`config.mk`:
```
export PLATFORM = asap7
export DESIGN_NAME = cpu_run_ctrl
export DESIGN_NICKNAME = d
export VERILOG_FILES = /design/src/rtl/cpu_run_pkg.sv /design/src/rtl/ce_divider.sv /design/src/rtl/cpu_run_ctrl.sv
export SDC_FILE = /design/constraint.sdc
export NUM_CORES = 1
export LEC_CHECK = 0
export BUFFER_PORTS_ARGS = -buffer_cell BUFx2_ASAP7_75t_R
export CORE_ASPECT_RATIO = 0.5
export CORE_MARGIN = 1
export CORE_UTILIZATION = 50
export CORNER = BC
export CTS_CLUSTER_DIAMETER = 20
export DETAILED_ROUTE_END_ITERATION = 6
export GPL_ROUTABILITY_DRIVEN = 1
export PLACE_DENSITY = 0.78
export SYNTH_ARGS = -nofsm -noshare
export SYNTH_HDL_FRONTEND = slang
export SYNTH_SLANG_ARGS = --single-unit
export TNS_END_PERCENT = 5
```
`constraint.sdc`:
```
# times in ps, capacitances in fF
create_clock -name clk -period 850 [get_ports clk]
set_input_delay 42.5 -clock clk [delete_from_list [all_inputs] [get_ports clk]]
set_output_delay 42.5 -clock clk [all_outputs]
set_load 0.5 [all_outputs]
```
`src/rtl/cpu_run_pkg.sv`:
```
// Shared definitions for the CPU run controller: FSM state encoding and
// stop-cause codes reported on stop_cause.
package cpu_run_pkg;

  typedef enum logic [2:0] {
    ST_IDLE  = 3'd0,
    ST_RESET = 3'd1,
    ST_RUN   = 3'd2,
    ST_STEP  = 3'd3,
    ST_DONE  = 3'd4
  } run_state_t;

  localparam logic [1:0] CAUSE_NONE  = 2'b00;
  localparam logic [1:0] CAUSE_LIMIT = 2'b01;
  localparam logic [1:0] CAUSE_OVF   = 2'b10;
  localparam logic [1:0] CAUSE_EXT   = 2'b11;

endpackage

```
`src/rtl/ce_divider.sv`:
```
// Free-running phase counter producing a one-cycle clock-enable every DIV
// cycles; phase is held at zero whenever enable is low.
module ce_divider #(
  parameter int DIV = 2
) (
  input  logic clk,
  input  logic rst,
  input  logic enable,
  output logic ce
);

  localparam int              PH_W    = (DIV > 1) ? $clog2(DIV) : 1;
  localparam logic [PH_W-1:0] PH_LAST = PH_W'(DIV - 1);

  logic [PH_W-1:0] phase;

  always_ff @(posedge clk or negedge rst) begin
    if (!rst)                            phase <= '0;
    else if (!enable || phase == PH_LAST) phase <= '0;
    else                                  phase <= phase + 1'b1;
  end

  assign ce = enable && (phase == PH_LAST);

endmodule

```
`src/rtl/cpu_run_ctrl.sv`:
```
// Run controller for a slow CPU core: reset sequencing, divided clock-enable,
// single-step, cycle limit and stop-cause capture.
//
//   state    | meaning
//   ---------+-----------------------------------------------------------
//   ST_IDLE  | CPU held in reset, waiting for start
//   ST_RESET | CPU reset asserted for RST_CYCLES base cycles
//   ST_RUN   | free run, cpu_ce every DIV base cycles
//   ST_STEP  | one cpu_ce per rising edge of step
//   ST_DONE  | stopped, results frozen until the next start
module cpu_run_ctrl
  import cpu_run_pkg::*;
#(
  parameter int DATA_W     = 32,
  parameter int DIV        = 2,
  parameter int RST_CYCLES = 4,
  parameter int CNT_W      = 16
) (
  input  logic              clk,
  input  logic              rst,
  input  logic              start,
  input  logic              stop_req,
  input  logic              step_mode,
  input  logic              step,
  input  logic [CNT_W-1:0]  max_cycles,
  input  logic              trap_of_en,
  input  logic [DATA_W-1:0] alu_f,
  input  logic              of,
  input  logic              zf,
  output logic              cpu_ce,
  output logic              cpu_rst,
  output logic              running,
  output logic              done,
  output logic [1:0]        stop_cause,
  output logic [CNT_W-1:0]  cycle_cnt,
  output logic [DATA_W-1:0] last_alu_f,
  output logic              last_of,
  output logic              last_zf
);

  localparam logic [7:0] RST_LOAD = 8'(RST_CYCLES - 1);

  run_state_t       state, state_nxt;
  logic [7:0]       rst_cnt;
  logic             step_q, step_pend, div_ce, start_acc;
  logic [CNT_W-1:0] cnt_inc;
  logic [1:0]       cause_hit;

  assign running   = (state == ST_RUN) || (state == ST_STEP);
  assign done      = (state == ST_DONE);
  assign start_acc = start && ((state == ST_IDLE) || (state == ST_DONE));
  assign cnt_inc   = (&cycle_cnt) ? cycle_cnt : cycle_cnt + 1'b1;

  ce_divider #(.DIV(DIV)) u_ce_div (
    .clk    (clk),
    .rst    (rst),
    .enable (state == ST_RUN),
    .ce     (div_ce)
  );

  always_comb begin
    state_nxt = state;
    cpu_ce    = 1'b0;
    cpu_rst   = 1'b0;
    cause_hit = CAUSE_NONE;
    case (state)
      ST_IDLE: begin
        cpu_rst = 1'b1;
        if (start) state_nxt = ST_RESET;
      end
      ST_RESET: begin
        cpu_rst = 1'b1;
        if (rst_cnt == '0) state_nxt = step_mode ? ST_STEP : ST_RUN;
      end
      ST_RUN: begin
        cpu_ce = div_ce;
        // leave for STEP only on a phase wrap so no partial CPU cycle is lost
        if (div_ce && step_mode) state_nxt = ST_STEP;
      end
      ST_STEP: begin
        cpu_ce = step_pend;
        if (!step_mode) state_nxt = ST_RUN;
      end
      ST_DONE: begin
        if (start) state_nxt = ST_RESET;
      end
      default: state_nxt = ST_IDLE;
    endcase

    if (running) begin
      if (stop_req)                                                   cause_hit = CAUSE_EXT;
      else if (cpu_ce && trap_of_en && of)                            cause_hit = CAUSE_OVF;
      else if (cpu_ce && (max_cycles != '0) && (cnt_inc == max_cycles)) cause_hit = CAUSE_LIMIT;
      if (cause_hit != CAUSE_NONE) state_nxt = ST_DONE;
    end
  end

  always_ff @(posedge clk or negedge rst) begin
    if (!rst) begin
      state      <= ST_IDLE;
      rst_cnt    <= '0;
      step_q     <= 1'b0;
      step_pend  <= 1'b0;
      cycle_cnt  <= '0;
      last_alu_f <= '0;
      last_of    <= 1'b0;
      last_zf    <= 1'b0;
      stop_cause <= CAUSE_NONE;
    end else begin
      state     <= state_nxt;
      step_q    <= step;
      step_pend <= (state == ST_STEP) && step && !step_q;
      if (start_acc) begin
        rst_cnt    <= RST_LOAD;
        cycle_cnt  <= '0;
        last_alu_f <= '0;
        last_of    <= 1'b0;
        last_zf    <= 1'b0;
        stop_cause <= CAUSE_NONE;
      end else begin
        if ((state == ST_RESET) && (rst_cnt != '0)) rst_cnt <= rst_cnt - 1'b1;
        if (cpu_ce) begin
          cycle_cnt  <= cnt_inc;
          last_alu_f <= alu_f;
          last_of    <= of;
          last_zf    <= zf;
        end
        if (cause_hit != CAUSE_NONE) stop_cause <= cause_hit;
      end
    end
  end

endmodule

```
After elaboration in Yosys (flattened, before gate mapping)
Cells that the tools add are included.

Output and inout bits: 56. Bits in registers: 66.

Reductions and logical operators: 27. Eq/ne operators: 5. $add $sub $neg: 3. Multiplexer cells: 29.

Operators by type and width (number): 32-bit 2-to-1 mux (2); 16-bit 2-to-1 mux (3); 3-bit 2-to-1 mux (6); 16-bit by 1-bit adder with 16-bit output (second input constant) (1); 16-bit equality test (1); 8-bit 2-to-1 mux (2); 16-bit AND reduction (1); 16-bit nonzero test (1); 2-bit 2-to-1 mux (6); 3-bit case mux with 4 select lines (1); 1-bit logical AND (10); 2-bit nonzero test (5); 8-bit logical NOT (1); 1-bit 2-to-1 mux (8); 8-bit nonzero test (1); 8-bit by 1-bit subtractor with 8-bit output (second input constant) (1); 3-bit by 2-bit equality test with 1-bit output (second input constant) (2); 2-bit OR reduction (2); 3-bit by 1-bit equality test with 1-bit output (second input constant) (1); 3-bit equality test (second input constant) (1); 3-bit logical NOT (1); 1-bit logical OR (3); 1-bit logical NOT (2); 1-bit case mux with 2 select lines (1); 1-bit adder (second input constant) (1).

Longest topological paths before layout
Gate-level depths: netlist of run 1.

Depth in word-level cells: 13. Gate-level depth with buffers: 11.

Modules after synthesis
From an unflattened synthesis of run 1, not the netlist that was laid out.

Cell total of the unflattened synthesis: 431. Area total of the unflattened synthesis: 58.597 um^2.

Modules (own cells, without submodules): cpu_run_ctrl (instances 1, cells each 426, area an instance 57.883 um^2); ce_divider (instances 1, cells each 5, area an instance 0.714 um^2).

Least setup slack after synthesis of run 1
Ideal clock, no wire load.

Kind: flip-flop to flip-flop. Start: reg cycle_cnt[0]. End: reg state[2]. Stages on the path, launching flop included: 11. Buffers on the path: 2. Clock period less this slack: 316.7 ps. Required time: 835.2 ps. Library setup time: 14.8 ps. Slack: 533.3 ps. Arrival: 301.8 ps. Cell sequence: DFFASRHQNx1 BUFx6f OR5x1 BUFx6f OR4x2 OR4x1 AO32x1 XOR2x2 AND4x1 AND4x2 AO221x2.

Longest elaborated chain between the ends: 11. Elaborated cells on any way between the ends: 12. Those cells by class: add/sub (1); eq/ne (1); mux (7); reduce/logical (3).

RTL lines: start, declared (line cpu_run_ctrl.sv:35) `output logic [CNT_W-1:0] cycle_cnt,`; start signal, assigned (line cpu_run_ctrl.sv:123) `cycle_cnt <= cnt_inc;`; 16-bit by 1-bit adder with 16-bit output or 16-bit AND reduction (tied branches) (line cpu_run_ctrl.sv:52) `assign cnt_inc = (&cycle_cnt) ? cycle_cnt : cycle_cnt + 1'b1;`; 16-bit 2-to-1 mux * (line cpu_run_ctrl.sv:52); 16-bit equality test * (line cpu_run_ctrl.sv:93) `else if (cpu_ce && (max_cycles != '0) && (cnt_inc == max_cycles)) cause_hit = CAUSE_LIMIT;`; 1-bit logical AND * (line cpu_run_ctrl.sv:93); 1-bit 2-to-1 mux * (line cpu_run_ctrl.sv:93); 2-bit 2-to-1 mux * (line cpu_run_ctrl.sv:92) `else if (cpu_ce && trap_of_en && of) cause_hit = CAUSE_OVF;`; 2-bit 2-to-1 mux * (line cpu_run_ctrl.sv:91) `if (stop_req) cause_hit = CAUSE_EXT;`; 2-bit 2-to-1 mux * (line cpu_run_ctrl.sv:90) `if (running) begin`; 2-bit nonzero test * (line cpu_run_ctrl.sv:94) `if (cause_hit != CAUSE_NONE) state_nxt = ST_DONE;`; 3-bit 2-to-1 mux * (line cpu_run_ctrl.sv:94); 3-bit 2-to-1 mux * (line cpu_run_ctrl.sv:90); named net state_nxt[2] (line cpu_run_ctrl.sv:43) `run_state_t state, state_nxt;`; end signal, assigned (line cpu_run_ctrl.sv:110) `state <= state_nxt;`; end, declared (line cpu_run_ctrl.sv:43).

Mark *: on every way through the listed nets, which the timed path passes. The rest lies on a longest branch. The select of a mux whose other input is x is not followed. A chain may end at the register's enable or synchronous reset.

Final worst setup path of run 1
Start: reg state[1]. End: out cpu_ce.

Longest elaborated chain between the ends: 3. Elaborated cells on any way between the ends: 4. Those cells by class: eq/ne (2); mux (1); reduce/logical (1).

RTL lines: 3-bit by 2-bit equality test with 1-bit output (line cpu_run_ctrl.sv:57, cpu_run_ctrl.sv:66); 1-bit logical AND (line ce_divider.sv:23) `assign ce = enable && (phase == PH_LAST);`; 1-bit case mux with 2 select lines * (line cpu_run_ctrl.sv:66) `case (state)`; end, declared (line cpu_run_ctrl.sv:30) `output logic cpu_ce,`.

Every way passes the cells marked *; elsewhere a longest branch is shown, timed or not.

==> impl_metrics.py, run 1 <==
metrics = {
    "worst_setup_path": {
        "worstReg2RegEnd": "cycle_cnt[1]",
        "reg2regPathDepth": 8,
        "crit_top_cell": "INVx1",
        "critPathMaxFanout": 47,
        "cp_slowest_cell": "INVx1",
        "crit_path_start_kind": "flop",
        "cp.required_ps": 808,
        "end_kind": "output pin",
        "crit_path_cell_trace": "INVx1 > AND2x2 > NAND2x1 > BUFx3 > INVx1 > BUFx2",
        "cpPeakStageDelay_ps": 126,
        "crit_arrival_ps": 398,
        "worstSetupPathType": "flop to output pin",
        "timing.reg2reg.setup_slack_ps": 428,
        "r2r-start": "state[1]",
    },
    "placed_design": {
        "dpl.cell_count": 614,
        "placed_area_um2": 66.1,
        "gp_congestion": 0.593,
        "port_buffers": 112,
        "hpwl_um": 873,
    },
    "power": {
        "total_leakage_power_nw": 35.9,
        "vdd_ir_drop_max_mv": 1.83,
        "p_total_w": 0.000432,
        "pwr_density_cell_nw_per_um2": 6360,
    },
    "final_layout": {
        "fillers": 615,
        "regArea_um2": 25.0,
        "utilization_pct": 63.0,
        "antenna_cells": 0,
        "fin_cells": 631,
        "syn2layout_area_growth_pct": 22.9,
        "finalNetCount": 629,
        "fin_area_um2": 68.0,
        "multiInputGateArea_um2": 25.4,
        "drive_above_1_share_pct": 32.8,
    },
    "clocking": {
        "postCtsSetupBuffers": 0,
        "cts_buffer_depth": 2,
        "clk_pin_slew_ps": 17,
        "root_buffer": "BUFx4",
        "clock_sinks": 66,
        "cts_buffers": 9,
        "htree_levels": 3,
        "clk_latency_ps": 47,
        "cts_tree": "done",
    },
    "sta": {
        "period_share_pct": 51.8,
        "setup_viol": 0,
        "relSlewSlack_pct": 13.8,
        "tns_ps": 0,
        "drv_slew": 0,
        "clock.fmax_mhz": 2270,
        "period_needed_ps": 440,
        "final_hold_viol_count": 0,
        "worstMarginPinSlew_ps": 276,
        "rsz0062_at_grt": "false",
        "skew_ps": 3.17,
    },
    "yosys": {
        "ys_warn_count": 1,
        "synth_top_cell_by_area": "DFFASRHQNx1",
        "synth_seq_area_share_pct": 45.2,
        "ys_seq_elements": 66,
        "synth_top_area_share_pct": 45.2,
        "synth_area_leaders": "DFFASRHQNx1 (45%), AO21x1 (8.2%), AND3x1 (7.4%)",
        "synth_cell_type_count": 35,
        "syn_inst": 405,
        "yosys_most_used_dff": "DFFASRHQNx1",
        "synthArstFlopShare_pct": 100,
        "synth.cell_area_um2": 55.3,
        "avgSynthCellArea_um2": 0.137,
    },
    "drt": {
        "num_vias": 4367,
        "wl_per_cell_um": 1.90,
        "wl_mm": 1.20,
        "route.m3.wl_um": 575,
        "wl_m4_um": 137,
        "wl_m2_um": 409,
        "ant_nets": 0,
        "routed_via_density": 6.92,
        "drt_iter0_drc": 120,
        "highest_layer": "M5",
        "drc_errors": 0,
        "first_pass_iters": 4,
    },
    "floorplanning": {
        "coreArea_um2": 108,
        "die_width_um": 16.9,
        "die_area_um2": 159,
        "io_pins": 113,
        "start_util_pct": 51.3,
        "num_rows": 27,
        "fp.dieH_um": 9.44,
    },
    "global_routing": {
        "grt_pass1_wl_mm": 1.88,
        "grt_max_degree": 67,
        "gr-total-overflow": 0,
        "grt_usage_pct": 9.25,
        "grt_pass1_vias": 4022,
    },
    "hold_path": {
        "holdPathEnd": "step_q",
        "holdPathStages": 2,
        "holdCritPathClass": "primary input to flop",
        "hp-start": "step",
    },
    "run": {
        "drv_cap": 0,
    },
    "run_status": {
        "status": "finished, final reports clean",
    },
}
[logic make-up (layout without fill, tap and decap cells)]
family / Yosys count / after routing / synth area share (%)
simple gates: 127 / 127 / 21.2
compound gates: 94 / 94 / 17.4
buf+inv: 92 / 199 / 8.80
flops: 66 / 66 / 45.2
xor+xnor: 25 / 25 / 7.27
other cells: 1 / 66 / 0.0791
[timing repair]
action,4_1_cts,5_1_grt
gates resized for setup,0,0
hold buffers,1,0
endpoints found under the hold margin,1,0
[routing by layer]
layer	track usage [%]	vias to the layer above
M4	3.18	104
M7	0	-
M1	-	1620
M5	3.99	0
M6	0	0
M3	17.9	305
M2	20.3	2338
[where the power goes]
part	internal, W	leakage (nW)	total, W	switching [W]
logic	0.000100	27.7	0.000192	0.0000919
registers	0.000134	6.77	0.000152	0.0000172
clock network	0.0000421	1.38	0.0000882	0.0000461
[area by class of cell]
type | count | area share [%]
tie cells | 66 | 4.25
clock buffers | 11 | 1.95
multi-input cells | 246 | 37.4
flip-flops and latches | 66 | 36.8
well taps | 54 | 2.32
inverters | 69 | 4.44
clock inverters | 5 | 0.622
repair buffers | 114 | 12.3
[synth_stat cells, drive strengths merged, types with 4 or more instances]
cell type	count
AOI21	6
NOR2	12
AO21	52
BUF	23
AND4	4
OA21	8
OR4	11
OAI21	12
AND3	47
NAND2	18
AND2	9
XOR2	8
OA211	7
DFFASRHQN	66
XNOR2	17
INV	69
OR3	17
[flip-flops by register name, summed over array words and instances, names as in the netlist]
name / flops
step_q: 1
last_zf: 1
stop_cause: 2
u_ce_div.phase: 1
state: 3
rst_cnt: 8
step_pend: 1
last_alu_f: 32
cycle_cnt: 16
last_of: 1
[critical path, delay by kind of cell (launching register included)]
family | cells | cell delay (ps)
flops | 1 | 55
buf+inv | 4 | 213
simple gates | 2 | 40
[worst max path at each step]
stage	from	endpoint	cells after the start
6_report	state[1]	cpu_ce	6
5_1_grt	state[1]	cpu_ce	6
4_1_cts	state[1]	cpu_ce	6
3_5_place_dp	state[1]	cycle_cnt[1]	8
3_3_place_gp	state[1]	cycle_cnt[1]	8
2_1_floorplan	cycle_cnt[0]	state[2]	10
[cell usage in the layout (no fill, tap or decap), types with 12 or more instances in the layout]
cell type      n
INVx1         69
NAND2x1       18
OAI21x1       12
BUFx2        113
AO21x1        52
TIEHIx1       66
AND3x1        47
OR3x1         15
XNOR2x2       16
DFFASRHQNx1   66
[through the flow]
| step | setup slack, ps | hold WS (ps) |
|---|---|---|
| after detailed placement | 454 | 38.2 |
| final | 410 | 6.33 |
| after CTS | 432 | 5.63 |
| after floorplan | 533 | 25.6 |
| after global placement | 459 | 38.5 |
| after global routing | 405 | 3.36 |
Note: power is estimated with default switching activity, not from simulation.
==> run 2, diff against run 1 <==
==> constraint.sdc (replaced) <==
# times in ps, capacitances in fF
create_clock -name clk -period 410 [get_ports clk]
set_input_delay 20.5 -clock clk [delete_from_list [all_inputs] [get_ports clk]]
set_output_delay 20.5 -clock clk [all_outputs]
set_load 0.5 [all_outputs]
==> run 2 against run 1 <==
Against the previous run: sequential cell count is the same; sequential share of layout area is 2.8 points lower; clock-buffer cell count unchanged; global-route usage grew 1.1 points; setup slack lost 340 ps; largest cell class unchanged.
==> impl_metrics.py, run 2 (synthesis results as in run 1) <==
metrics = {
    "worst_setup_path": {
        "worstSetupPathType": "flop to flop",
        "end_kind": "flop",
        "path_buf_inv": 0,
        "cp_slowest_cell": "DFFASRHQNx1",
        "critPathMaxFanout": 8,
        "crit_path_start_kind": "flop",
        "critPathTopFamily": "simple AND/OR/NAND/NOR gates",
        "crit_path_cell_trace": "OR5x1 > OR4x2 > OR4x1 > AO32x1 > XOR2x2 > AND4x1 > AND4x2 > AO221x2",
        "cpPeakStageDelay_ps": 64,
        "cp.required_ps": 446,
        "crit_arrival_ps": 381,
    },
    "run_status": {
        "status": "finished, final reports clean",
    },
    "final_layout": {
        "fillers": 582,
        "syn2layout_area_growth_pct": 32.8,
        "final_common_cell": "BUFx2",
        "top_register": "last_alu_f",
        "drive_above_1_share_pct": 40.4,
        "top_regs": "last_alu_f (32), cycle_cnt (16), rst_cnt (8)",
        "multiInputGateArea_um2": 25.4,
        "final_cell_mix": "BUFx2 (185), INVx1 (69), DFFASRHQNx1 (66), TIEHIx1 (66), AO21x1 (52)",
        "finalNetCount": 703,
        "regArea_um2": 25.0,
        "largest_register_ffs": 32,
        "fin_area_um2": 73.5,
        "antenna_cells": 0,
    },
    "floorplanning": {
        "start_util_pct": 51.3,
        "die_width_um": 16.9,
        "num_rows": 27,
        "fp.dieH_um": 9.44,
        "coreArea_um2": 108,
        "die_area_um2": 159,
        "io_pins": 113,
    },
    "placed_design": {
        "hpwl_um": 881,
        "placed_area_um2": 66.4,
        "port_buffers": 112,
        "gp_congestion": 0.603,
    },
    "sta": {
        "clock.fmax_mhz": 2900,
        "worstMarginPinSlew_ps": 249,
        "period_share_pct": 84.0,
        "setup_viol": 0,
        "rsz0062_at_grt": "false",
        "period_needed_ps": 344,
        "drv_slew": 0,
        "tns_ps": 0,
        "final_hold_viol_count": 0,
        "relSlewSlack_pct": 22.3,
        "skew_ps": 2.97,
    },
    "drt": {
        "wl_m2_um": 431,
        "routed_via_density": 6.69,
        "ant_nets": 0,
        "wl_m4_um": 140,
        "wl_per_cell_um": 1.88,
        "first_pass_iters": 4,
        "highest_layer": "M5",
        "drt_iter0_drc": 133,
        "num_vias": 4718,
        "wl_mm": 1.32,
        "route.m3.wl_um": 676,
        "drc_errors": 0,
    },
    "clocking": {
        "htree_levels": 3,
        "clk_latency_ps": 47,
        "root_buffer": "BUFx4",
        "cts-resized-gates": 0,
        "cts_buffer_depth": 2,
        "cts_buffers": 9,
        "postCtsSetupBuffers": 0,
        "clk_pin_slew_ps": 18,
        "clock_sinks": 66,
        "cts_tree": "done",
    },
    "power": {
        "total_leakage_power_nw": 39.4,
        "pwr_density_cell_nw_per_um2": 12500,
        "vdd_ir_drop_max_mv": 3.14,
    },
    "global_routing": {
        "grt_max_degree": 67,
        "grt_usage_pct": 10.4,
        "grt_pass1_vias": 4534,
        "gr-total-overflow": 0,
        "grt_pass1_wl_mm": 2.11,
    },
    "run": {
        "drv_cap": 0,
    },
    "hold_path": {
        "holdCritPathClass": "primary input to flop",
    },
}
==> run 2: cell types whose count changed in the layout (fill, tap and decap cells not counted), sizes merged <==
cell / delta
BUF: +74
==> run 2: area by class of cell <==
type	instances	area share, %
multi-input cells	246	34.6
flip-flops and latches	66	34.1
repair buffers	188	18.8
inverters	69	4.11
tie cells	66	3.93
well taps	54	2.14
clock buffers	11	1.81
clock inverters	5	0.595
==> run 2: metal layers <==
layer	track usage [%]	vias to the layer above
M2	21.4	2505
M6	0	0
M3	22.1	352
M7	0	-
M1	-	1767
M4	3.33	94
M5	3.89	0
==> run 2: final timing paths <==
check	to	slack, ps	start	cells after the start
worst max-delay path	state[2]	66	cycle_cnt[0]	8
worst min-delay path	state[0]	2	step_mode	4
worst max register to register	state[2]	66	cycle_cnt[0]	8
worst min register to register	step_pend	37	step_q	1
max in group asynchronous	cycle_cnt[15]	342	rst	1
min in group asynchronous	last_alu_f[23]	6	rst	1
==> run 2: worst min-delay path, stage by stage <==
cell      delay, ps
BUFx2            10
BUFx2            13
AOI211x1         11
AOI211x1          8
==> run 2: repair_timing <==
item                                   in CTS  in global routing
endpoints found under the hold margin      38                  0
setup endpoints to repair                   0                  0
hold buffers                               73                  0
==> run 2: stage by stage <==
| stage | hold slack [ps] | util [%] | power (W) | worst slack, ps | std cells |
|---|---|---|---|---|---|
| 2_1_floorplan | 3.60 | - | 0.000614 | 93.3 | 470 |
| 3_3_place_gp | 22.8 | 61.5 | 0.000714 | 73.6 | 616 |
| 3_5_place_dp | 22.9 | 61.5 | 0.000719 | 67.9 | 616 |
| 4_1_cts | 1.30 | 68.1 | 0.000916 | 67.0 | 705 |
| 5_1_grt | 0.953 | 68.1 | 0.000948 | 58.6 | 705 |
| 6_report | 2.20 | 68.1 | 0.000917 | 65.6 | 705 |
==> run 2: power breakdown <==
| group | switching [W] | total [W] | internal [W] |
|---|---|---|---|
| clock | 0.0000970 | 0.000184 | 0.0000874 |
| combinational | 0.000199 | 0.000419 | 0.000219 |
| sequential | 0.0000364 | 0.000314 | 0.000278 |
==> run 3, diff against run 2 <==
--- a/config.mk
+++ b/config.mk
@@ -8,12 +8,12 @@
 export BUFFER_PORTS_ARGS = -buffer_cell BUFx2_ASAP7_75t_R
 export CORE_ASPECT_RATIO = 0.5
 export CORE_MARGIN = 1
-export CORE_UTILIZATION = 50
+export CORE_UTILIZATION = 49
 export CORNER = BC
 export CTS_CLUSTER_DIAMETER = 20
 export DETAILED_ROUTE_END_ITERATION = 6
 export GPL_ROUTABILITY_DRIVEN = 1
-export PLACE_DENSITY = 0.78
+export PLACE_DENSITY = 0.79
 export SYNTH_ARGS = -nofsm -noshare
 export SYNTH_HDL_FRONTEND = slang
 export SYNTH_SLANG_ARGS = --single-unit
==> constraint.sdc (replaced) <==
# times in ps, capacitances in fF
create_clock -name clk -period 280 [get_ports clk]
set_input_delay 14 -clock clk [delete_from_list [all_inputs] [get_ports clk]]
set_output_delay 14 -clock clk [all_outputs]
set_load 0.5 [all_outputs]
==> run 3 against run 2 <==
Against the previous run: the run now ends with setup timing unresolved; largest cell class unchanged; via count is 4.1% higher; register-to-register slack worse by 70 ps; sequential cell count stayed put; routed wire length is 4.5% higher; largest power group unchanged; critical endpoint unchanged; sequential share of layout area is 1.7 points lower; cell count is 5.1% higher; critical path depth stayed put; clock power is 83% higher.
==> impl_metrics.py, run 3 (synthesis results as in run 1) <==
metrics = {
    "floorplanning": {
        "die_width_um": 17.0,
        "num_rows": 27,
        "fp.dieH_um": 9.51,
        "coreArea_um2": 109,
        "io_pins": 113,
        "die_area_um2": 162,
        "start_util_pct": 50.7,
    },
    "clocking": {
        "cts_buffers": 9,
        "cts_buffer_depth": 2,
        "clk_latency_ps": 47,
        "cts_tree": "done",
        "htree_levels": 3,
        "clock_sinks": 66,
        "root_buffer": "BUFx4",
        "clk_pin_slew_ps": 17,
    },
    "placed_design": {
        "hpwl_um": 955,
        "dp_slack_ps": -5.16,
        "placed_area_um2": 68.7,
        "gp_congestion": 0.582,
        "port_buffers": 112,
        "dpl.cell_count": 641,
    },
    "worst_setup_path": {
        "crit_path_start_kind": "flop",
        "crit_start": "cycle_cnt[1]",
        "cpPeakStageDelay_ps": 44,
        "critPathMaxFanout": 5,
        "critPathTopFamily": "simple AND/OR/NAND/NOR gates",
        "crit_path_cell_trace": "OR5x1 > OR4x2 > OR4x1 > AO32x1 > XOR2x2 > AND4x1 > AND4x2 > AO221x2",
        "cp.required_ps": 315,
        "reg2regPathDepth": 8,
        "r2r-start": "cycle_cnt[1]",
        "path_buf_inv": 0,
        "crit_arrival_ps": 319,
        "worstReg2RegEnd": "state[2]",
        "timing.reg2reg.setup_slack_ps": -4,
        "cp_slowest_cell": "DFFASRHQNx1",
        "worstSetupPathType": "flop to flop",
        "end_kind": "flop",
    },
    "drt": {
        "wl_per_cell_um": 1.87,
        "wl_m2_um": 432,
        "highest_layer": "M5",
        "first_pass_iters": 4,
        "num_vias": 4913,
        "drc_errors": 0,
        "wl_mm": 1.38,
        "route.m3.wl_um": 700,
        "wl_m4_um": 175,
        "drt_iter0_drc": 192,
        "routed_via_density": 6.63,
        "ant_nets": 0,
    },
    "final_layout": {
        "top_register": "last_alu_f",
        "finalNetCount": 739,
        "largest_register_ffs": 32,
        "drive_above_1_share_pct": 43.5,
        "antenna_cells": 0,
        "final_cell_mix": "BUFx2 (194), INVx1 (69), DFFASRHQNx1 (66), TIEHIx1 (66), AO21x1 (52)",
        "final_common_cell": "BUFx2",
        "syn2layout_area_growth_pct": 39.6,
        "fin_area_um2": 77.2,
        "top_regs": "last_alu_f (32), cycle_cnt (16), rst_cnt (8)",
        "fin_cells": 741,
    },
    "sta": {
        "clock.fmax_mhz": 3520,
        "skew_ps": 3.03,
        "period_needed_ps": 284,
        "drv_slew": 0,
        "worst_slack_ps": -4.06,
        "worstMarginPinSlew_ps": 106,
        "relSlewSlack_pct": 66.8,
        "final_hold_viol_count": 0,
        "rsz0062_at_grt": "true",
        "setup_viol": 1,
        "period_share_pct": 101,
    },
    "hold_path": {
        "holdPathStages": 4,
        "hp-start": "alu_f[11]",
        "holdCritPathClass": "primary input to flop",
        "holdPathEnd": "last_alu_f[11]",
    },
    "power": {
        "pwr_density_cell_nw_per_um2": 18400,
        "total_leakage_power_nw": 44.7,
        "vdd_ir_drop_max_mv": 4.57,
    },
    "global_routing": {
        "grt_usage_pct": 10.4,
        "grt_pass1_vias": 4545,
        "grt_max_degree": 46,
        "gr-total-overflow": 0,
        "grt_pass1_wl_mm": 2.12,
    },
    "run_status": {
        "status": "finished, violations left",
        "violations": "setup timing",
    },
    "run": {
        "drv_cap": 0,
    },
}
run 3: cell types whose count changed in the layout (fill, tap and decap cells not counted):
cell and delta:
BUFx12 +4, INVx3 -2, BUFx2 +9, INVx5 -1
BUFx3 +24, INVx4 -1, BUFx6f +4, BUFx8 -1
run 3: worst max path at each step:
stage	depth (start not counted)	slack, ps	endpoint
floorplan	9	-30	state[2]
global placement	9	-2	state[2]
detailed placement	9	-5	state[2]
CTS	8	-4	state[2]
global route	8	-8	state[2]
finish	8	-4	state[2]
run 3: area by class of cell:
class | instances | area (um2)
fillers | 564 | 31.8
multi-input cells | 246 | 25.4
flip-flops and latches | 66 | 25.0
repair buffers | 224 | 17.1
inverters | 69 | 3.02
tie cells | 66 | 2.89
clock buffers | 15 | 2.16
well taps | 54 | 1.57
clock inverters | 1 | 0.102
run 3: what timing repair did:
item	4_1_cts	5_1_grt
hold buffers	78	3
setup buffers	2	1
resized for setup	2	0
setup endpoints to repair	2	3
hold endpoints to repair	69	7
pin swaps	3	1
run 3: where the power goes:
group | switching [W] | internal, W | total (W)
Clock | 0.000134 | 0.000203 | 0.000337
Combinational | 0.000297 | 0.000328 | 0.000626
Sequential | 0.0000505 | 0.000407 | 0.000457
Total | 0.000482 | 0.000939 | 0.00142
run 3: per-layer routing:
| metal | vias to the layer above | track usage [%] |
|---|---|---|
| M1 | 1838 | - |
| M2 | 2573 | 22.2 |
| M3 | 411 | 21.7 |
| M4 | 91 | 2.89 |
| M5 | 0 | 4.20 |
| M6 | 0 | 0 |
| M7 | - | 0 |
run 3: tightest hold or removal path, stage by stage:
cell,delay [ps]
BUFx2,11
BUFx2,12
BUFx2,12
AO21x1,14
run 3: stage by stage:
| stage | total power [W] | hold WS (ps) | TNS [ps] | utilization [%] |
|---|---|---|---|---|
| 2_1_floorplan | 0.000899 | -2.90 | -87.6 | - |
| 3_3_place_gp | 0.00105 | 16.6 | -1.58 | 63.0 |
| 3_5_place_dp | 0.00106 | 17.2 | -5.16 | 63.0 |
| 4_1_cts | 0.00142 | 0.302 | -3.64 | 70.5 |
| 5_1_grt | 0.00146 | 0.157 | -19.5 | 70.8 |
| 6_report | 0.00142 | 2.00 | -4.06 | 70.8 |
